## src/rtl/maxhpc_fifo_drain.sv

```systemverilog
// Read-side drain for a normal-mode FIFO: issues rd strobes on credit, absorbs
// the fixed read latency in a skid buffer and presents a valid/ready stream.
module maxhpc_fifo_drain #(
  parameter int DATA_WD = 8,
  parameter int RD_LAT  = 2   // 1 (FIFO output register off) or 2 (on)
) (
  input  logic                        clock,
  input  logic                        clear_n,
  output logic                        f_rd,
  input  logic [DATA_WD-1:0]          f_q,
  input  logic                        f_rempty,
  input  logic                        flush,
  output logic                        m_valid,
  input  logic                        m_ready,
  output logic [DATA_WD-1:0]          m_data,
  output logic [$clog2(RD_LAT+3)-1:0] level
);
  localparam int SKID_DEPTH = RD_LAT + 2;
  localparam int LVL_W      = $clog2(SKID_DEPTH + 1);
  localparam int PTR_W      = $clog2(SKID_DEPTH);

  logic [RD_LAT-1:0]  vld_pipe;
  logic [LVL_W-1:0]   inflight;
  logic [LVL_W-1:0]   count;
  logic [PTR_W-1:0]   wptr;
  logic [PTR_W-1:0]   rptr;
  logic [DATA_WD-1:0] mem [SKID_DEPTH];
  logic               ret;
  logic               push;
  logic               pop;

  function automatic logic [PTR_W-1:0] ptr_inc(input logic [PTR_W-1:0] p);
    return (p == PTR_W'(SKID_DEPTH - 1)) ? '0 : p + PTR_W'(1);
  endfunction

  always_comb begin
    inflight = '0;
    for (int i = 0; i < RD_LAT; i++) inflight = inflight + LVL_W'(vld_pipe[i]);
  end

  // Credit covers both buffered words and reads whose data has not landed yet,
  // so the skid buffer can never overflow even with m_ready held low.
  assign f_rd = clear_n && !f_rempty && !flush &&
                (({1'b0, inflight} + {1'b0, count}) < (LVL_W + 1)'(SKID_DEPTH));

  assign ret     = vld_pipe[RD_LAT-1];
  assign push    = ret && !flush;
  assign m_valid = (count != '0);
  assign pop     = m_valid && m_ready;
  assign m_data  = mem[rptr];
  assign level   = count;

  always_ff @(posedge clock or negedge clear_n) begin
    if (!clear_n) begin
      vld_pipe <= '0;
    end else if (flush) begin
      vld_pipe <= '0;
    end else begin
      vld_pipe[0] <= f_rd;
      for (int i = 1; i < RD_LAT; i++) vld_pipe[i] <= vld_pipe[i-1];
    end
  end

  always_ff @(posedge clock or negedge clear_n) begin
    if (!clear_n) begin
      count <= '0;
      wptr  <= '0;
      rptr  <= '0;
    end else if (flush) begin
      count <= '0;
      wptr  <= '0;
      rptr  <= '0;
    end else begin
      if (push) wptr <= ptr_inc(wptr);
      if (pop)  rptr <= ptr_inc(rptr);
      case ({push, pop})
        2'b10:   count <= count + LVL_W'(1);
        2'b01:   count <= count - LVL_W'(1);
        default: count <= count;
      endcase
    end
  end

  always_ff @(posedge clock or negedge clear_n) begin
    if (!clear_n) begin
      for (int i = 0; i < SKID_DEPTH; i++) mem[i] <= '0;
    end else if (push) begin
      mem[wptr] <= f_q;
    end
  end

endmodule
```

## config.mk

```make
export PLATFORM = ihp-sg13g2
export DESIGN_NAME = maxhpc_fifo_drain
export DESIGN_NICKNAME = d
export VERILOG_FILES = /design/src/rtl/maxhpc_fifo_drain.sv
export SDC_FILE = /design/constraint.sdc
export NUM_CORES = 1
export LEC_CHECK = 0
export BUFFER_PORTS_ARGS = -buffer_cell sg13g2_buf_4
export CORE_UTILIZATION = 56
export DETAILED_ROUTE_END_ITERATION = 16
export PLACE_DENSITY = 0.85
export SLEW_MARGIN = 20
export SYNTH_ARGS = -nofsm -noshare
export SYNTH_HDL_FRONTEND = slang
export SYNTH_SLANG_ARGS = --single-unit
```

## constraint.sdc

```tcl
create_clock -name clock -period 1.2 [get_ports clock]
set_clock_uncertainty 0.15 [all_clocks]
set_input_delay 0.12 -clock clock [delete_from_list [all_inputs] [get_ports clock]]
set_output_delay 0.12 -clock clock [all_outputs]
set_load 0.02 [all_outputs]
```

# == Yosys cells after proc, flatten, opt, wreduce, memory -nomap -nowiden ==
# Index checks and enable logic that the tools add are counted.
# classes
add_sub_neg,6
n_lt_le_gt_ge,4
n_eq_ne,4
muxes,15
bitwise_logic,2
reduce_logical,12
# ops
operator,n
$bwmux 32,1
$mux 8,3
$bmux 8 s2,1
$demux 8 s2,1
$mux 2,7
$eq 2x2->1 const B,3
$ge 3x3->1 const B,2
$logic_and 1x1->1,6
$not 2->3,2
$pmux 3 s2,1
$reduce_bool 3->1,2
$add 2x1->2 const B,2
$add 2x3->4,1
$lt 4x3->1 const B,1
$reduce_bool 2->1,2
$add 3x1->3 const B,1
$lt 3x1->1 const B,1
$mux 3,1
$sub 3x1->3 const B,1
$add 1x1->2,1
$eq 2x1->1 const B,1
$logic_not 1->1,2
# totals
ff_bits,41
inputBits,13

# == Logic depth before layout (Yosys ltp) ==
# Gate-level depths: netlist of the first run.
# logic_depth
depth_word,6
depth_mapped,5
depth_no_buf,4

# == Worst setup path before layout of the first run ==
# Ideal clock, no wire load.
# synth_path
path_type,reg2reg
from,"register count[0], in the netlist level[0]"
to,register vld_pipe[0]
setup_time_ns,0.243
arrival_ns,0.808
required_ns,0.807
path_slack_ns,-0.001
path_stages_with_launch,5
path_buffers,1
period_less_slack_ns,1.201
path_cell_list,dfrbpq_1 > buf_2 > o21ai_1 > a21oi_1 > nor4_1
# synth_via
elab_chain_len,4
# synth_rtl
item,line_no,rtl
from (decl),24,logic [LVL_W-1:0] count;
from (signal assigned),77,2'b10: count <= count + LVL_W'(1);
from (signal assigned),78,2'b01: count <= count - LVL_W'(1);
from (signal assigned),79,default: count <= count;
$add 2x3->4,44,"(({1'b0, inflight} + {1'b0, count}) < (LVL_W + 1)'(SKID_DEPTH));"
$lt 4x3->1,44,
$logic_and 1x1->1,43,assign f_rd = clear_n && !f_rempty && !flush &&
net f_rd,9,"output logic f_rd,"
$mux 2,56,end else if (flush) begin
to (signal assigned),59,vld_pipe[0] <= f_rd;
to (decl),22,logic [RD_LAT-1:0] vld_pipe;
# The timed path passes the listed nets, and every way through them passes these cells.
# A chain may end at the register's enable or synchronous reset.

# == Worst setup path after layout of the first run ==
# layout_path
from,register vld_pipe[1]
to,output port f_rd
# layout_via
elab_chain_len,4
# layout_rtl
item,line_no,rtl
from (signal assigned),55,vld_pipe <= '0;
from (signal assigned),57,vld_pipe <= '0;
$add 1x1->2,38,for (int i = 0; i < RD_LAT; i++) inflight = inflight + LVL_W'(vld_pipe[i]);
$add 2x3->4,44,
$lt 4x3->1,44,
$logic_and 1x1->1,43,
to (decl),9,
# Every way passes these cells.

==> impl_metrics.tcl, run 1 <==
set metrics [dict create \
    static-leakage-power_nw 130 \
    drv_fanout 0 \
    hpwlAfterDp_mm 4.08 \
    grt_first_pass_wirelength_mm 8.86 \
    total_switching_power_mw 0.503 \
    timing.critical_path.fanout_max 5 \
    fp.dieArea_um2 12900 \
    totalWireLength_mm 5.79 \
    via_per_inst 6.19 \
    synth_area_um2 3450 \
    run_status "finished with violations" \
    final_common_cell "dfrbpq_1" \
    synth_fp_nets 145 \
    grt_start_max_net_pins 9 \
    combPwrFrac_pct 13.4 \
    yosys_register_bits 41 \
    n_antenna_cell 0 \
    max_freq_mhz 820 \
    worst_setup_path_end_kind "output pin" \
    cp.arrival_ps 950 \
    worstHoldPathType "input pin to flip-flop" \
    clkSinkCount 41 \
    post-route-period-util_pct 102 \
    global_placement_routability_congestion 0.468 \
    cell_internal_pwr_mw 2.50 \
    timing.final.hold_violations 0 \
    placement_rows 20 \
    post_dp_cell_area_um2 3900 \
    grtUsageTotal_pct 6.41 \
    initial_core_util_pct 58.6 \
    filler_cell_count 218 \
    antenna_found_initial 0 \
    post-place-ws_ps 118 \
    count_of_routing_violations_after_the_opening_detailed_route_iteration 64 \
    area_growth_pct 28.0 \
    drt_pre_antenna_iters 4 \
    final_layout_size_suffix_gt1_share_pct 24.8 \
    nets 218 \
    cpLargestDelayFamily "buffers and inverters" \
    post_synth_num_cell_types 26 \
    worstSkewPairLatency_ps 220 \
    timing.final.max_slew_violations 0 \
    cts.root.buffer_cell "buf_4" \
    post-route-cell-area_um2 4410 \
    synth.area.top_cells "dfrbpq_1 58%, mux2_1 17%, mux4_1 8.8%" \
    worstSetupPathType "flip-flop to output pin" \
    timing.critical_path.slowest_stage_cell "dfrbpq_2" \
    yosysTopAreaCell "dfrbpq_1" \
    wl_metal3_mm 2.45 \
    detailed_routed_wire_length_on_metal4_um 127 \
    io_buffers 25 \
    worst_pin_slew_ps 203 \
    post_synthesis_cells 132 \
    tritoncts "built" \
    seq_power_share_pct 66.4 \
    metal2_length_mm 3.21 \
    critPathMaxStageDelay_ps 200 \
    boundaryPins 26 \
    post-route-drc-count 0 \
    final_antenna_net_count 0 \
    die_span_in_y_um 113 \
    p_clk_share_pct 20.2 \
    cts.reportedPaths.clkPinSlew_ps 50 \
    power.share.switching_pct 16.7 \
    finalWorstSetupSlack_ps -19.8 \
    core_area_um2 5880 \
    critical_path.cell_chain "buf_8, o21ai_1, a21oi_1, nor4_2, buf_4" \
    power.density_cell_area_nw_per_um2 681 \
    cts_inserted_buffers 9 \
    area_share_of_the_largest_cell_type_after_synthesis_pct 58.3 \
    avgSynthCellArea_um2 26.1 \
    yosysWarnings 1 \
    vdd_ir_max_mv 4.92 \
    gr-total-overflow 0 \
    layout_common_cells "37 x dfrbpq_1, 34 x buf_4, 32 x mux2_1" \
    setup_repair_after_global_routing_missed_its_margin "yes" \
    timing.max_slew.rel_slack_pct 91.9 \
    timing.critical_path.required_ps 930 \
    cts_max_path_buffers 2 \
    synth.yosys.seq_area_share_pct 58.3 \
    h-tree-depth 3 \
    setup-violations-final 1 \
    die_w_um 113 \
    worstPathBufferInverterCount 2 \
    num_tap_cells 0 \
    min_cycle_time_layout_ps 1220 \
    drt-wirelength-per-cell_um 27.6 \
    failing_checks "negative setup slack" \
    setup.worst_path.start_class "flip-flop" \
    drv.max_cap_violation_count 0 \
    grt_pass1_vias 1329 \
    routed-via-count 1300 \
]
per-layer routing:
metal	vias up	track usage [%]	share of wire (%)
Metal1	676	-	-
Metal2	598	16.6	55
Metal3	24	9.86	42
Metal4	2	0	2.2
Metal5	-	0	0.052
area by class of cell:
type | count | area, um^2 | share of cell area [%]
Clock buffer | 9 | 131 | 2.96
Clock inverter | 7 | 38.1 | 0.864
Inverter | 3 | 16.3 | 0.370
Multi-Input combinational cell | 83 | 1340 | 30.3
Sequential cell | 41 | 2020 | 45.7
Timing Repair Buffer | 67 | 873 | 19.8
final timing paths:
kind / startpoint / endpoint / slack, ps / cells past startpoint
worst max register to register: vld_pipe[1]$_DFF_PN0_ / mem[11]$_DFFE_PN0P_ / 40 / 6
min in group asynchronous: clear_n / vld_pipe[1]$_DFF_PN0_ / 110 / 2
worst max-delay path: vld_pipe[1]$_DFF_PN0_ / f_rd / -20 / 5
worst min-delay path: clear_n / vld_pipe[0]$_DFF_PN0_ / 20 / 4
max in group asynchronous: clear_n / mem[17]$_DFFE_PN0P_ / 490 / 2
worst min register to register: vld_pipe[0]$_DFF_PN0_ / vld_pipe[1]$_DFF_PN0_ / 150 / 1
cell usage after synthesis, drive strengths merged:
master	n
dfrbpq	41
mux2	32
nor2	10
mux4	8
buf	5
a21oi	4
nand2	4
inv	3
nor2b	3
nor4	3
xnor2	3
xor2	3
nand2b	2
nor3	2
o21ai	2
a21o	1
a22oi	1
and2	1
and3	1
nand3	1
nand3b	1
or3	1
sequential cells by signal (all words and copies together) (netlist names):
| signal | cells |
|---|---|
| rptr | 2 |
| mem | 32 |
| vld_pipe | 2 |
| level | 3 |
| wptr | 2 |
tightest hold or removal path, stage by stage:
cell and delay, ps:
buf_4 70, nand2_1 50, nor4_2 50, buf_1 70
power groups by stage:
stage | Combinational [mW] | Sequential (mW) | Clock (mW)
2_1_floorplan | 0.206 | 2.01 | 0
6_report | 0.402 | 2.00 | 0.607
4_1_cts | 0.391 | 2.00 | 0.614
3_3_place_gp | 0.359 | 2.02 | 0
3_5_place_dp | 0.366 | 2.02 | 0
5_1_grt | 0.432 | 2.00 | 0.669
stage by stage:
stage          utilization [%]  hold slack, ps  setup TNS, ps  instances  power (mW)
5_1_grt                   75.0            11.2          -98.7        210        3.10
2_1_floorplan                -            60.7              0        132        2.21
3_3_place_gp              66.4             111              0        171        2.37
4_1_cts                   72.5           -48.6              0        198        3.00
3_5_place_dp              66.4             114              0        171        2.38
6_report                  75.0            16.5          -19.8        210        3.00
timing repair:
| item | CTS | global route |
|---|---|---|
| endpoints found under the hold margin | 38 | 3 |
| setup buffers | 0 | 11 |
| pin swaps | 0 | 2 |
| endpoints found under the setup margin | 3 | 3 |
| gates resized for setup | 3 | 7 |
| hold buffers | 11 | 1 |
logic make-up (layout without fill, tap and decap cells):
kind of cell / count (synthesis) / count (layout) / share of synthesized area (%)
and+or+nand+nor: 29 / 29 / 8.00
muxes: 40 / 40 / 25.7
xor gates and xnor gates: 6 / 6 / 2.53
AOI/OAI and AO/OA: 8 / 8 / 2.26
buffers and inverters: 8 / 86 / 3.21
DFF: 41 / 41 / 58.3
Power figures use the tool's default switching activity.
==> inputs of run 2 (changes only) <==
--- a/config.mk
+++ b/config.mk
@@ -5,10 +5,11 @@
 export SDC_FILE = /design/constraint.sdc
 export NUM_CORES = 1
 export LEC_CHECK = 0
+export ABC_AREA = 1
 export BUFFER_PORTS_ARGS = -buffer_cell sg13g2_buf_4
-export CORE_UTILIZATION = 56
+export CORE_UTILIZATION = 57
 export DETAILED_ROUTE_END_ITERATION = 16
-export PLACE_DENSITY = 0.85
+export PLACE_DENSITY_LB_ADDON = 0.15
 export SLEW_MARGIN = 20
 export SYNTH_ARGS = -nofsm -noshare
 export SYNTH_HDL_FRONTEND = slang
==> run 2 against run 1 <==
  * The flow now finishes without violations
  * Critical endpoint is now m_data[1]
  * Cell area rose by 3.9%
  * Utilization up 2.5 points
  * Total power increased by 28%
  * Sequential cell count stayed put
  * Combinational power increased to 2.6 times the previous value
  * Die area rose by 0.11%
  * Wire length rose by 26%
  * Setup slack gained 45 ps
  * Clock-buffer cell count is the same
  * Highest routed layer is now Metal4
  * Maximum frequency is 3.8% higher
  * Sequential power rose by 10%
  * Cell count up 42%
==> impl_metrics.tcl, run 2 <==
set metrics [dict create \
    area_growth_pct 30.5 \
    worstSetupPathType "flip-flop to output pin" \
    die_w_um 114 \
    run_status "finished, final reports clean" \
    post-route-period-util_pct 97.9 \
    via_per_inst 6.13 \
    global_placement_routability_congestion 0.474 \
    synth.area.top_cells "dfrbpq_1 57%, nand2_1 12%, o21ai_1 9.0%" \
    io_buffers 25 \
    core_area_um2 5910 \
    post_synth_num_cell_types 18 \
    postSynth.topFlopCell "dfrbpq_1" \
    timing.final.max_slew_violations 0 \
    yosys_register_bits 41 \
    area_share_of_the_largest_cell_type_after_synthesis_pct 57.2 \
    fp.dieArea_um2 12900 \
    r2r_slack_ps 50 \
    gr-total-overflow 0 \
    vdd_ir_max_mv 9.97 \
    timing.critical_path.fanout_max 7 \
    timing.critical_path.required_ps 930 \
    yosysWarnings 1 \
    setup-violations-final 0 \
    postLayoutCoreUtil_pct 77.5 \
    final_common_cell "nand2_1" \
    clkSinkCount 41 \
    grt_first_pass_wirelength_mm 11.4 \
    grt_start_max_net_pins 9 \
    synth_most_common_cell "nand2_1" \
    largest_register_ff_count 32 \
    worst_hold_endpoint "mem[5]$_DFFE_PN0P_" \
    drt_pre_antenna_iters 4 \
    synth_fp_nets 236 \
    worst_pin_slew_ps 242 \
    cp.arrival_ps 910 \
    h-tree-depth 3 \
    nets 306 \
    final_antenna_net_count 0 \
    worstSkewPairLatency_ps 220 \
    hold_start "mem[5]$_DFFE_PN0P_" \
    final_layout_size_suffix_gt1_share_pct 24.2 \
    tritoncts "built" \
    multi_input_gate_area_in_the_final_layout_um2 1310 \
    drt-wirelength-per-cell_um 24.5 \
    worstReg2RegStart "vld_pipe[1]$_DFF_PN0_" \
    cts.reportedPaths.clkPinSlew_ps 40 \
    static-leakage-power_nw 116 \
    power.density_cell_area_nw_per_um2 838 \
    setup.worst_path.start_class "flip-flop" \
    die_span_in_y_um 114 \
    synth_common_cells "58 x nand2_1, 41 x dfrbpq_1, 35 x o21ai_1" \
    grt_pass1_vias 1823 \
    filler_cell_count 254 \
    yosysTopAreaCell "dfrbpq_1" \
    placement_rows 20 \
    detailed_routed_wire_length_on_metal4_um 448 \
    post_synthesis_cells 223 \
    worst_setup_path_end_kind "output pin" \
    reg2reg_depth 5 \
    hpwlAfterDp_mm 5.21 \
    timing.final.hold_violations 0 \
    worstHoldPathCells 2 \
    antenna_found_initial 0 \
    worstHoldPathType "flip-flop to flip-flop" \
    initial_core_util_pct 59.4 \
    layout_common_cells "53 x nand2_1, 37 x dfrbpq_1, 36 x buf_4" \
    post_dp_cell_area_um2 3980 \
    routed-via-count 1828 \
    totalWireLength_mm 7.30 \
    timing.max_slew.rel_slack_pct 90.4 \
    drv_fanout 0 \
    cts_max_path_buffers 2 \
    num_tap_cells 0 \
    grtUsageTotal_pct 8.17 \
    n_antenna_cell 0 \
    cts.root.buffer_cell "buf_4" \
    boundaryPins 26 \
    max_flop_register "mem" \
    synth.yosys.seq_area_share_pct 57.2 \
    finalWorstSetupSlack_ps 24.9 \
    post-route-drc-count 0 \
    metal2_length_mm 3.81 \
    post-route-cell-area_um2 4580 \
    setup_repair_after_global_routing_missed_its_margin "yes" \
    cts_inserted_buffers 9 \
    crit-reg2reg-capture "mem[28]$_DFFE_PN0P_" \
    min_cycle_time_layout_ps 1180 \
    avgSynthCellArea_um2 15.8 \
    drv.max_cap_violation_count 0 \
    synth_area_um2 3510 \
    crit_start "rptr[0]$_DFFE_PN0P_" \
    regArea_um2 2020 \
    max_freq_mhz 851 \
    wl_metal3_mm 3.05 \
    post-place-ws_ps 23.3 \
    count_of_routing_violations_after_the_opening_detailed_route_iteration 156 \
]
## run 2: cell count changes in the layout (fill, tap and decap cells not counted), sizes merged, moves of 6 or more
| cell | delta |
|---|---|
| a22oi | +7 |
| mux4 | -8 |
| nand2 | +58 |
| inv | +17 |
| mux2 | -32 |
| o21ai | +33 |
| a21oi | +18 |
| nand3 | +6 |
## run 2: cells by family (layout without fill, tap and decap cells)
group	after synthesis	count (layout)	synth area share (%)
DFF	41	41	57.2
xor gates and xnor gates	1	1	0.413
and+or+nand+nor	84	84	18.8
buffers and inverters	32	107	6.41
AOI/OAI and AO/OA	65	65	17.2
## run 2: stage by stage
step                hold WS (ps)  setup TNS, ps  cells  power (mW)
finish                       144              0    298        3.84
global route                 155           -673    298        4.01
CTS                          102              0    292        3.76
detailed placement           127              0    261        3.09
global placement             125              0    261        3.05
floorplan                   25.9              0    223        2.67
## run 2: worst max path at each step
stage | to | slack (ps) | depth (start not counted)
3_5_place_dp | level[2]$_DFFE_PN0P_ | 20 | 8
2_1_floorplan | level[2]$_DFFE_PN0P_ | 40 | 7
4_1_cts | m_data[1] | 2 | 5
3_3_place_gp | level[2]$_DFFE_PN0P_ | 90 | 8
6_report | m_data[1] | 20 | 4
5_1_grt | mem[25]$_DFFE_PN0P_ | -60 | 5
## run 2: report_power, final
| part | internal (mW) | switching [mW] |
|---|---|---|
| Clock | 0.293 | 0.318 |
| Sequential | 2.10 | 0.0986 |
| Combinational | 0.490 | 0.540 |
## run 2: what timing repair did
item,in CTS,in global routing
hold endpoints to repair,37,0
hold buffers,15,0
cloned,0,0
pin swaps,0,8
setup endpoints to repair,7,15
setup buffers,0,6
resized for setup,9,26
## run 2: cell type report
cell class / instances / share of cell area [%]
clock buffer: 9 / 2.85
timing repair buffer: 71 / 21.0
inverter: 20 / 2.77
multi-input combinational: 150 / 28.6
clock inverter: 7 / 0.831
sequential: 41 / 44.0
## run 2: worst max-delay path, cell delays in order (launching register included)
cell and delay [ps]:
dfrbpq_2 230, buf_4 140, a21oi_1 80, a22oi_1 110, buf_4 130
## run 2: per-layer routing
metal	part of all wire, %	up-vias	global-route usage [%]
Metal3	42	72	12.0
Metal4	6.1	0	0.0750
Metal1	-	916	-
Metal2	52	840	21.8
Metal5	0	-	0
